===== src/rtl/regfile_sequencer.sv =====
// regfile_sequencer
//   Turns one command (LOADI/MOVE/SWAP/CLRALL/INC/DEC) into the per-cycle
//   enable, function and data pattern for an eight-entry register file
//   (R1-R4 on reg_sel, S1-S4 on scr_sel). Every output is a flop.
//
// Ports
//   clk, reset             clock, synchronous active-high reset
//   cmd_valid / cmd_ready  command handshake (ready only while idle)
//   cmd_op/dst/src/imm     operation, register indices (0-7), immediate
//   rd_a, rd_b             register-file read data for out_a_sel/out_b_sel
//   i                      register-file write data
//   reg_sel, scr_sel       active-low enables; index 0 -> reg_sel[3] ...
//                          index 7 -> scr_sel[0]
//   fun_sel                000 dec, 001 inc, 010 load i, 011 clear
//   out_a_sel, out_b_sel   register-file read selects
//   busy, done, err        command active / last cycle / reserved opcode
//
// state  | meaning
// IDLE   | waiting for a command, cmd_ready high
// READ   | MOVE/SWAP: read selects driven, operands captured at closing edge
// WRITE1 | single write (or first SWAP write, or reserved-op error cycle)
// WRITE2 | SWAP second write (old Dst value into Src)
module regfile_sequencer (
  input  logic        clk,
  input  logic        reset,
  input  logic        cmd_valid,
  output logic        cmd_ready,
  input  logic [2:0]  cmd_op,
  input  logic [2:0]  cmd_dst,
  input  logic [2:0]  cmd_src,
  input  logic [15:0] cmd_imm,
  input  logic [15:0] rd_a,
  input  logic [15:0] rd_b,
  output logic [15:0] i,
  output logic [3:0]  reg_sel,
  output logic [3:0]  scr_sel,
  output logic [2:0]  fun_sel,
  output logic [2:0]  out_a_sel,
  output logic [2:0]  out_b_sel,
  output logic        busy,
  output logic        done,
  output logic        err
);

  localparam logic [2:0] OP_LOADI  = 3'b000;
  localparam logic [2:0] OP_MOVE   = 3'b001;
  localparam logic [2:0] OP_SWAP   = 3'b010;
  localparam logic [2:0] OP_CLRALL = 3'b011;
  localparam logic [2:0] OP_INC    = 3'b100;
  localparam logic [2:0] OP_DEC    = 3'b101;

  localparam logic [2:0] FUN_DEC   = 3'b000;
  localparam logic [2:0] FUN_INC   = 3'b001;
  localparam logic [2:0] FUN_LOAD  = 3'b010;
  localparam logic [2:0] FUN_CLR   = 3'b011;

  typedef enum logic [1:0] {S_IDLE, S_READ, S_WRITE1, S_WRITE2} state_t;

  state_t      state, state_nxt;
  logic [2:0]  op_q, dst_q, src_q, op_nxt, dst_nxt, src_nxt;
  logic [15:0] hold_b, hold_b_nxt;
  logic [15:0] i_nxt;
  logic [7:0]  en_nxt;
  logic [2:0]  fun_nxt, a_sel_nxt, b_sel_nxt;
  logic        ready_nxt, busy_nxt, done_nxt, err_nxt;

  // Active-low enable vector {reg_sel, scr_sel} with only one index low.
  function automatic logic [7:0] en_one(input logic [2:0] idx);
    logic [7:0] e;
    e = 8'hFF;
    e[3'd7 - idx] = 1'b0;
    return e;
  endfunction

  // Outputs are computed for the state being entered, so the flops present
  // them throughout that state. HoldA has no separate flop: the value read
  // in READ goes straight into the i register, which holds it in WRITE1.
  always_comb begin
    state_nxt  = S_IDLE;
    op_nxt     = op_q;
    dst_nxt    = dst_q;
    src_nxt    = src_q;
    hold_b_nxt = hold_b;
    i_nxt      = 16'h0000;
    en_nxt     = 8'hFF;
    fun_nxt    = FUN_LOAD;
    a_sel_nxt  = 3'd0;
    b_sel_nxt  = 3'd0;
    busy_nxt   = 1'b0;
    done_nxt   = 1'b0;
    err_nxt    = 1'b0;

    case (state)
      S_IDLE: begin
        if (cmd_valid) begin
          op_nxt    = cmd_op;
          dst_nxt   = cmd_dst;
          src_nxt   = cmd_src;
          busy_nxt  = 1'b1;
          state_nxt = S_WRITE1;
          case (cmd_op)
            OP_LOADI: begin
              en_nxt   = en_one(cmd_dst);
              i_nxt    = cmd_imm;
              done_nxt = 1'b1;
            end
            OP_INC: begin
              en_nxt   = en_one(cmd_dst);
              fun_nxt  = FUN_INC;
              done_nxt = 1'b1;
            end
            OP_DEC: begin
              en_nxt   = en_one(cmd_dst);
              fun_nxt  = FUN_DEC;
              done_nxt = 1'b1;
            end
            OP_CLRALL: begin
              en_nxt   = 8'h00;
              fun_nxt  = FUN_CLR;
              done_nxt = 1'b1;
            end
            OP_MOVE, OP_SWAP: begin
              state_nxt = S_READ;
              a_sel_nxt = cmd_src;
              b_sel_nxt = cmd_dst;
            end
            default: begin
              err_nxt  = 1'b1;
              done_nxt = 1'b1;
            end
          endcase
        end
      end
      S_READ: begin
        hold_b_nxt = rd_b;
        state_nxt  = S_WRITE1;
        busy_nxt   = 1'b1;
        en_nxt     = en_one(dst_q);
        i_nxt      = rd_a;
        done_nxt   = (op_q == OP_MOVE);
      end
      S_WRITE1: begin
        if (op_q == OP_SWAP) begin
          state_nxt = S_WRITE2;
          busy_nxt  = 1'b1;
          en_nxt    = en_one(src_q);
          i_nxt     = hold_b;
          done_nxt  = 1'b1;
        end
      end
      default: ;
    endcase

    ready_nxt = (state_nxt == S_IDLE);
  end

  always_ff @(posedge clk) begin
    if (reset) begin
      state     <= S_IDLE;
      op_q      <= 3'd0;
      dst_q     <= 3'd0;
      src_q     <= 3'd0;
      hold_b    <= 16'h0000;
      cmd_ready <= 1'b1;
      i         <= 16'h0000;
      reg_sel   <= 4'hF;
      scr_sel   <= 4'hF;
      fun_sel   <= FUN_LOAD;
      out_a_sel <= 3'd0;
      out_b_sel <= 3'd0;
      busy      <= 1'b0;
      done      <= 1'b0;
      err       <= 1'b0;
    end else begin
      state     <= state_nxt;
      op_q      <= op_nxt;
      dst_q     <= dst_nxt;
      src_q     <= src_nxt;
      hold_b    <= hold_b_nxt;
      cmd_ready <= ready_nxt;
      i         <= i_nxt;
      reg_sel   <= en_nxt[7:4];
      scr_sel   <= en_nxt[3:0];
      fun_sel   <= fun_nxt;
      out_a_sel <= a_sel_nxt;
      out_b_sel <= b_sel_nxt;
      busy      <= busy_nxt;
      done      <= done_nxt;
      err       <= err_nxt;
    end
  end

endmodule


===== config.mk =====
export PLATFORM = asap7
export DESIGN_NAME = regfile_sequencer
export DESIGN_NICKNAME = d
export VERILOG_FILES = /design/src/rtl/regfile_sequencer.sv
export SDC_FILE = /design/constraint.sdc
export NUM_CORES = 1
export LEC_CHECK = 0
export ABC_AREA = 1
export BUFFER_PORTS_ARGS = -buffer_cell BUFx4_ASAP7_75t_R
export CORE_MARGIN = 2
export CORE_UTILIZATION = 29
export CORNER = TC
export CTS_BUF_LIST = BUFx4_ASAP7_75t_R BUFx8_ASAP7_75t_R
export DETAILED_ROUTE_END_ITERATION = 8
export GPL_TIMING_DRIVEN = 0
export PLACE_DENSITY = 0.54
export SETUP_SLACK_MARGIN = 15.0
export SKIP_CTS_REPAIR_TIMING = 1
export SYNTH_ARGS = -nofsm -noshare
export SYNTH_HDL_FRONTEND = slang
export SYNTH_SLANG_ARGS = --single-unit
export TNS_END_PERCENT = 20

===== constraint.sdc =====
# times in ps, capacitances in fF
create_clock -name clk -period 390 [get_ports clk]
set_input_delay 19.5 -clock clk [delete_from_list [all_inputs] [get_ports clk]]
set_output_delay 19.5 -clock clk [all_outputs]
set_load 2 [all_outputs]

# Word-level counts from Yosys, hierarchy flattened
# Cells that the tools add are included.
# totals
ff_bits,64
input_bits,60
output_inout_bits,37
wordCells,77
# op_classes
addsub,3
n_lt_le_gt_ge,6
n_eq_ne,9
mux,26
bitwise_logic,6
reduce_logical,12
# op_table
cell,n
$mux 16,3
$pmux 16 s3,1
$not 8->8,3
$pmux 8 s3,1
$mux 8,2
$pmux 8 s2,1
$lt 3x4->1 const B,3
$pmux 2 s3,2
$demux 1 s3,3
$eq 3x2->1 const B,3
$ge 3x1->1 const B,3
$sub 3x3->3 const A,3
$mux 1,8
$eq 3x1->1 const B,2
$eq 3x3->1 const B,2
$mux 2,3
$pmux 1 s3,2
$reduce_or 3->1,2
$reduce_or 6->1,1
$logic_not 2->1,2
$reduce_or 4->1,1
$logic_and 1x1->1,3
$logic_not 3->1,1
$not 1->1,3
other kinds (4),4

# Depth between registers and ports, before layout
# Gate-level depths: netlist of run 1.
# logic_depth
depth_word,9
mapped_depth,7
depth_no_buf,6

# Worst setup path before layout of run 1
# OpenSTA, ideal clock, no wires.
# synth_path
kind,register -> register
start,reg state[1]
end,reg done
setup_ps,21.0
t_arrival_ps,207.5
t_required_ps,369.0
setup_slack_ps,161.5
path_stages_with_launch,7
path_buffers,1
synth_period_minus_slack_ps,228.5
path_cell_list,DFFHQNx1 -> INVx3 -> NAND2x2 -> NOR3x2 -> BUFx12f -> AOI21x1 -> AOI21x1
# synth_between
elab_chain_len,2
elab_cells_between_ends,4
cone_classes,2 x eq/ne; 1 x mux; 1 x reduce/logical
# synth_lines
item,line,source
"start, declared",59,"state_t state, state_nxt;"
"start signal, assigned",175,state <= state_nxt;
$eq 2x2->1 (tied with other cells),93,case (state)
$pmux 1 s3 *,93,
"end signal, assigned",188,done <= done_nxt;
"end, declared",41,"output logic done,"
# Mark *: on every way between the ends. The rest lies on a longest branch, timed or not.
# A chain may end at the register's enable or synchronous reset.

# Worst setup path after layout of run 1
# layout_path
start,reg state[1]
end,reg i[14]
# layout_between
elab_chain_len,2
elab_cells_between_ends,4
cone_classes,2 x eq/ne; 1 x mux; 1 x reduce/logical
# layout_lines
item,line,source
$eq 2x2->1 (tied with other cells),93,
$pmux 16 s3 *,93,
"end signal, assigned",181,i <= i_nxt;
"end, declared",34,"output logic [15:0] i,"
# Marked as above.

==> flow_metrics.tcl, run 1 <==
set metrics [dict create \
    outcome "finished clean" \
    start_util_pct 30.1 \
    async_flop_share_pct 0 \
    p_leak_nw 64.2 \
    syn_nets 468 \
    coreArea_sq_um 164 \
    wire_per_inst_um 1.81 \
    slew_viol_final 0 \
    ys_types 27 \
    synth_top_area_share_pct 37.1 \
    finalInstanceArea_sq_um 67.9 \
    grt_pass1_vias 3542 \
    wl_m2_um 504 \
    preCtsSetupSlack_ps 141 \
    io_buffers 91 \
    synth_top_area_cell "DFFHQNx1" \
    synth_top_cells_by_area "DFFHQNx1 (37%), AOI21x1 (15%), OA21x2 (6.8%), INVx1 (6.7%), AND3x1 (6.0%)" \
    max_freq_mhz 3720 \
    wl_m3_um 546 \
    power.density_nw_per_um2 6830 \
    drive_gt1_share_pct 42.4 \
    synthCells 408 \
    critPathMaxFanout 10 \
    cts_tree "built" \
    clk_pin_slew_ps 22 \
    vias 3879 \
    slew_headroom_pct 70.1 \
    rsz0062_at_grt "false" \
    diodes 0 \
    min_from "cmd_src[1]" \
    place_area_sq_um 61.5 \
    ioPinCount 97 \
    drt_pass1_iterations 4 \
    synth_ff_type "DFFHQNx1" \
    synth.most_common_cell "INVx1" \
    finalClockSkew_ps 3.79 \
    synth_common_cells "INVx1 (76), DFFHQNx1 (63), AOI21x1 (62)" \
    hp-class "in -> reg" \
    post-route-period-util_pct 68.9 \
    area_growth_pct 37.2 \
    grt_max_degree 12 \
    wl_m4_um 92 \
    syn_area_sq_um 49.5 \
    worst_ep_required_time_ps 449 \
    antenna_left 0 \
    overflow 0 \
    utilization_pct 41.3 \
    gp_congestion 0.545 \
    clockBufferDepth 2 \
    clk_latency_ps 63 \
    cp-start-kind "register" \
    drt_iter0_markers 56 \
    m2_usage_pct 11.1 \
    max_stage_delay_ps 74 \
    crit_family "simple AND/OR/NAND/NOR gates" \
    drv_cap 0 \
    drcViolationCount 0 \
    ir_worst_vdd_v 0.00151 \
    avgSynthCellArea_sq_um 0.121 \
    grtUsageTotal_pct 5.11 \
    stdcell_count 674 \
    hpwl_um 975 \
    dieArea_sq_um 291 \
    critPathMostFrequentCell "AOI21x1" \
    fin_crit_ps 269 \
    clock_power_share_pct 29.4 \
    htreeDepth 3 \
    power_frac_comb_pct 25.5 \
    use_m3_pct 9.20 \
    p_sw_mw 0.138 \
    crit_type "reg -> reg" \
    clockRootBuffer "BUFx4" \
    top_usage_layer "M2" \
    nets 635 \
    ys_ff_latch 63 \
    grt_pass1_wl_mm 1.83 \
    routed_wl_mm 1.22 \
    cp_num_buf_inv 3 \
    cts_sinks 63 \
    hold_viol 0 \
    fin_ws_ps 121 \
    p_int_mw 0.325 \
    r2r_start "state[1]" \
    seq_area_frac_synth_pct 37.1 \
    yosysWarningCount 1 \
    die-height_um 17.1 \
    seqPwrFrac_pct 45.1 \
    slowest_stage "DFFHQNx1" \
    dp.cells 593 \
    tightest_slew_ps 95.7 \
    startpoint "state[1]" \
    final-setup-viol-count 0 \
    grt_use_m4_pct 2.17 \
    crit_path_end_kind "register" \
    vias_per_cell 5.76 \
    swShare_pct 29.9 \
    fin_tns_setup_ps 0 \
    die_x_um 17.1 \
    crit_chain "INVx3 -> NAND2x2 -> NOR3x2 -> BUFx12f -> AOI21x1 -> AOI21x1 -> BUFx2" \
    std_cell_rows 47 \
    cts_buffers 9 \
    cp.arrival_ps 328 \
]
-- power groups by stage --
stage                     registers, mW  logic (mW)  clock network [mW]
after floorplan                   0.217      0.0759                   0
after global placement            0.217       0.108                   0
after detailed placement          0.217       0.108                   0
after global routing              0.210       0.125               0.146
final                             0.209       0.118               0.136
after CTS                         0.209       0.109               0.140
-- layout by cell type, fill, tap and decap left out, drive strengths merged --
cell / n
TIELO: 1
NOR3: 9
OAI21: 18
NOR2: 22
NAND3: 4
INV: 85
OA21: 33
AND4: 12
AO21: 11
BUF: 197
AOI21: 62
NAND2: 25
DFFHQN: 63
AND3: 34
OR4: 1
AND2: 3
-- metrics by stage --
step	power (mW)	hold slack (ps)
after floorplan	0.293	18.7
after global placement	0.325	50.2
after detailed placement	0.326	50.3
after CTS	0.458	-21.0
after global routing	0.480	-0.121
final	0.463	1.99
-- layer usage --
layer | vias up | share of wire [%]
M1 | 1645 | -
M2 | 2000 | 41
M3 | 173 | 45
M4 | 61 | 7.5
M5 | 0 | 6.4
M6 | 0 | 0
M7 | - | 0
-- sequential cells by signal, indices dropped and copies added, names as in the netlist, 2 cells and up --
name / cells
reg_sel: 4
dst_q: 3
out_a_sel: 3
src_q: 3
fun_sel: 2
hold_b: 16
out_b_sel: 3
scr_sel: 4
i: 16
op_q: 3
state: 2
-- cells by family (layout without fill, tap and decap cells) --
kind of cell / count (synthesis) / in the layout / share of synthesized area (%)
simple gates: 110 / 110 / 22.5
buf+inv: 110 / 282 / 12.7
flops: 63 / 63 / 37.1
other cells: 1 / 1 / 0.0884
compound gates: 124 / 124 / 27.6
-- worst reg2reg max path: cells and delay by family, from the launching register on --
family                 cells  stage delay, ps
DFF                        1              74
and+or+nand+nor            2              88
buffers and inverters      3              76
AOI/OAI and AO/OA          2              28
-- final timing paths --
kind / endpoint / slack (ps) / cells past startpoint
max: i[14] / 121 / 7
min: out_a_sel[1] / 2 / 4
max reg2reg: i[14] / 121 / 7
min reg2reg: op_q[0] / 60 / 1
-- area by class of cell --
cell class / instances / area, sq um
buffer: 30 / 2.65
clock buffer: 11 / 1.27
clock inverter: 5 / 0.379
fill: 879 / 96.6
inverter: 80 / 3.62
multi-input combinational: 234 / 24.8
sequential: 63 / 18.4
tap: 94 / 2.74
tie: 1 / 0.0437
timing repair buffer: 156 / 14.0
(Power assumes the default switching activity.)
==> inputs of run 2 (changes only) <==
- clock period: 390 -> 273 ps (I/O delays scaled with it)
==> flow_metrics.tcl, run 2 (synthesis results as in run 1) <==
set metrics [dict create \
    io_buffers 91 \
    max_freq_mhz 4060 \
    critPathMaxFanout 10 \
    area_growth_pct 40.3 \
    antenna_left 0 \
    whs_ps 1.66 \
    vias_per_cell 5.72 \
    hpwl_um 975 \
    crit_path_end_kind "register" \
    std_cell_rows 47 \
    overflow 0 \
    grt_pass1_wl_mm 1.83 \
    cp.arrival_ps 296 \
    ioPinCount 97 \
    hp-class "in -> reg" \
    critPathCapture "reg_sel[2]" \
    startpoint "state[1]" \
    stdcell_count 694 \
    coreArea_sq_um 164 \
    r2r.worst_path.cells 7 \
    cp-start-kind "register" \
    wl_m3_um 553 \
    dp.cells 593 \
    cts_sinks 63 \
    htreeDepth 3 \
    wire_per_inst_um 1.79 \
    clk_latency_ps 63 \
    r2r_end "reg_sel[2]" \
    clockRootBuffer "BUFx4" \
    hold_viol 0 \
    fin_tns_setup_ps 0 \
    grt_max_degree 12 \
    fillers 876 \
    drcViolationCount 0 \
    worst_ep_required_time_ps 323 \
    routed_wl_mm 1.24 \
    drt_pass1_iterations 3 \
    power_mw 0.668 \
    rsz0062_at_grt "true" \
    wl_m2_um 507 \
    nets 655 \
    final-setup-viol-count 0 \
    rrSetupSlack_ps 27 \
    gp_congestion 0.545 \
    grtUsageTotal_pct 5.11 \
    top_regs "hold_b x16, i x16" \
    drive_gt1_share_pct 44.3 \
    slew_headroom_pct 70.1 \
    wl_m4_um 91 \
    ir_worst_vdd_v 0.00216 \
    finalClockSkew_ps 3.64 \
    clockBufferDepth 2 \
    slew_viol_final 0 \
    crit_type "reg -> reg" \
    dieArea_sq_um 291 \
    grt_pass1_vias 3542 \
    fin_crit_ps 246 \
    drv_cap 0 \
    cts_buffers 9 \
    cts_tree "built" \
    layout_commonest_cell "BUFx2" \
    diodes 0 \
    min_from "cmd_imm[14]" \
    post-route-period-util_pct 90.2 \
    layout_common_cells "BUFx2 (105), BUFx4 (100), INVx1 (76)" \
    vias 3970 \
    start_util_pct 30.1 \
    outcome "finished clean" \
    drt_iter0_markers 60 \
    die-height_um 17.1 \
    p_leak_nw 65.4 \
    die_x_um 17.1 \
    clk_pin_slew_ps 22 \
    r2r_start "state[1]" \
    tightest_slew_ps 95.8 \
    power.density_nw_per_um2 9610 \
]
## run 2: cell count changes in the layout (fill, tap and decap cells not counted), sizes merged
cell,change
BUF,+20
## run 2: cell type report
type,count,area (sq um),share of cell area (%)
sequential,63,18.4,26.5
tap,94,2.74,3.95
buffer,30,2.65,3.82
clock buffer,11,1.27,1.83
multi-input combinational,234,24.8,35.7
timing repair buffer,176,15.6,22.4
clock inverter,5,0.379,0.546
tie,1,0.0437,0.0630
inverter,80,3.62,5.21
## run 2: critical path, cell delays in order, from the launching register on
cell and delay (ps):
DFFHQNx1 74, INVx3 19, NOR2x2 29, INVx2 26, BUFx3 35, OAI21x1 19, NOR2x1 14, NAND2x1 14
## run 2: layer usage
metal  vias up  track usage (%)  share of wire, %
M1        1685                -                 -
M2        2048             11.1                41
M3         170             9.20                45
M4          67             2.17               7.3
M5           0             2.66               7.1
M6           0                0                 0
M7           -                0                 0
## run 2: metrics by stage
| stage | cell area [sq um] | utilization (%) | worst slack (ps) |
|---|---|---|---|
| 2_1_floorplan | 49.5 | - | 44.5 |
| 3_5_place_dp | 61.5 | 37.4 | 24.0 |
| 6_report | 69.4 | 42.2 | 26.6 |
| 4_1_cts | 63.1 | 38.4 | 22.8 |
| 5_1_grt | 69.4 | 42.2 | 14.6 |
| 3_3_place_gp | 61.5 | 37.4 | 25.4 |
## run 2: worst min-delay path by stage
stage	end	cells past startpoint
3_3_place_gp	busy	2
2_1_floorplan	busy	1
5_1_grt	i[14]	4
4_1_cts	busy	2
3_5_place_dp	busy	2
6_report	i[14]	4
## run 2: power by group
| group | switching (mW) | internal, mW |
|---|---|---|
| Combinational | 0.0896 | 0.0848 |
| Sequential | 0.00584 | 0.293 |
| Clock | 0.104 | 0.0906 |
| Total | 0.199 | 0.468 |
==> inputs of run 3 (changes only) <==
- CTS_BUF_LIST: BUFx4_ASAP7_75t_R BUFx8_ASAP7_75t_R -> BUFx8_ASAP7_75t_R
- CTS_CLUSTER_DIAMETER: not set -> 5
==> flow_metrics.tcl, run 3 (synthesis results as in run 1) <==
set metrics [dict create \
    grtUsageTotal_pct 5.12 \
    hold_viol 0 \
    crit_type "reg -> reg" \
    fin_crit_ps 245 \
    vias_per_cell 5.78 \
    preCtsSetupSlack_ps 24.0 \
    cts_buffers 9 \
    power.density_nw_per_um2 10800 \
    min_from "reset" \
    die-height_um 17.1 \
    routed_wl_mm 1.19 \
    hpwl_um 975 \
    min_to "busy" \
    antenna_left 0 \
    layout_common_cells "BUFx4 (91), INVx1 (76), DFFHQNx1 (63)" \
    tightest_slew_ps 94.6 \
    htreeDepth 3 \
    slew_headroom_pct 70.4 \
    grt_pass1_vias 3549 \
    crit_path_end_kind "register" \
    utilization_pct 40.1 \
    clockBufferDepth 2 \
    cts_tree "built" \
    nets 598 \
    rsz0062_at_grt "false" \
    dieArea_sq_um 291 \
    clk_latency_ps 54 \
    seqPwrFrac_pct 42.3 \
    drt_iter0_markers 61 \
    layout_commonest_cell "BUFx4" \
    drive_gt1_share_pct 38.5 \
    diodes 0 \
    drv_cap 0 \
    drt_pass1_iterations 4 \
    fillers 869 \
    outcome "finished clean" \
    ioPinCount 97 \
    wire_per_inst_um 1.87 \
    grt_pass1_wl_mm 1.84 \
    final-setup-viol-count 0 \
    ir_worst_vdd_v 0.00270 \
    whs_ps 1.09 \
    fin_tns_setup_ps 0 \
    hp-class "in -> reg" \
    p_sw_mw 0.200 \
    wl_m4_um 104 \
    top_regs "hold_b x16, i x16" \
    start_util_pct 30.1 \
    clock_power_share_pct 35.2 \
    die_x_um 17.1 \
    dp.cells 593 \
    max_freq_mhz 4080 \
    wl_m2_um 489 \
    finalClockSkew_ps 3.06 \
    grt_max_degree 12 \
    critPathMaxFanout 10 \
    cts_sinks 63 \
    cp-start-kind "register" \
    r2r_start "state[1]" \
    coreArea_sq_um 164 \
    r2r_end "reg_sel[2]" \
    power_mw 0.713 \
    place_area_sq_um 61.5 \
    worst_ep_required_time_ps 313 \
    std_cell_rows 47 \
    area_growth_pct 33.3 \
    rrSetupSlack_ps 28 \
    power_frac_comb_pct 22.5 \
    p_leak_nw 62.6 \
    drcViolationCount 0 \
    r2r.worst_path.cells 7 \
    swShare_pct 28.0 \
    overflow 0 \
    post-route-period-util_pct 89.7 \
    cp.arrival_ps 285 \
    finalInstanceArea_sq_um 65.9 \
    slew_viol_final 0 \
    vias 3680 \
    fin_ws_ps 28.0 \
    io_buffers 91 \
    wl_m3_um 524 \
    gp_congestion 0.545 \
    hold-path-cell-count 3 \
    p_int_mw 0.513 \
    clk_pin_slew_ps 15 \
    clockRootBuffer "BUFx8" \
    stdcell_count 637 \
]
[run 3: cell type report]
class | instances | area (sq um) | area share (%)
Sequential cell | 63 | 18.4 | 27.9
Tie cell | 1 | 0.0437 | 0.0663
Clock buffer | 11 | 1.92 | 2.92
Buffer | 30 | 2.65 | 4.02
Multi-Input combinational cell | 234 | 24.8 | 37.6
Clock inverter | 5 | 0.379 | 0.575
Timing Repair Buffer | 119 | 11.4 | 17.3
Inverter | 80 | 3.62 | 5.48
Tap cell | 94 | 2.74 | 4.16
[run 3: how the worst max path moves through the flow]
stage,slack (ps),depth (start not counted),to,start
after global placement,25,7,reg_sel[2],state[1]
after floorplan,44,6,done,state[1]
final,28,7,reg_sel[2],state[1]
after detailed placement,24,7,reg_sel[2],state[1]
after CTS,24,6,i[11],state[1]
after global routing,17,7,reg_sel[2],state[1]
[run 3: worst max-delay path: stages (launching register included)]
cell      delay (ps)
DFFHQNx1          71
INVx3             19
NOR2x2            29
INVx2             26
BUFx3             35
OAI21x1           20
NOR2x1            14
NAND2x1           14
[run 3: power groups by stage]
stage,Combinational [mW],Clock [mW],Sequential (mW)
finish,0.160,0.251,0.302
global route,0.169,0.267,0.302
detailed placement,0.155,0,0.310
global placement,0.154,0,0.310
floorplan,0.108,0,0.310
CTS,0.155,0.257,0.302
[run 3: metal layers]
| layer | up-vias | track usage, % | share of wire [%] |
|---|---|---|---|
| M1 | 1571 | - | - |
| M2 | 1873 | 11.1 | 41 |
| M3 | 175 | 9.23 | 44 |
| M4 | 61 | 2.42 | 8.7 |
| M5 | 0 | 2.37 | 6.1 |
| M6 | 0 | 0 | 0 |
| M7 | - | 0 | 0 |
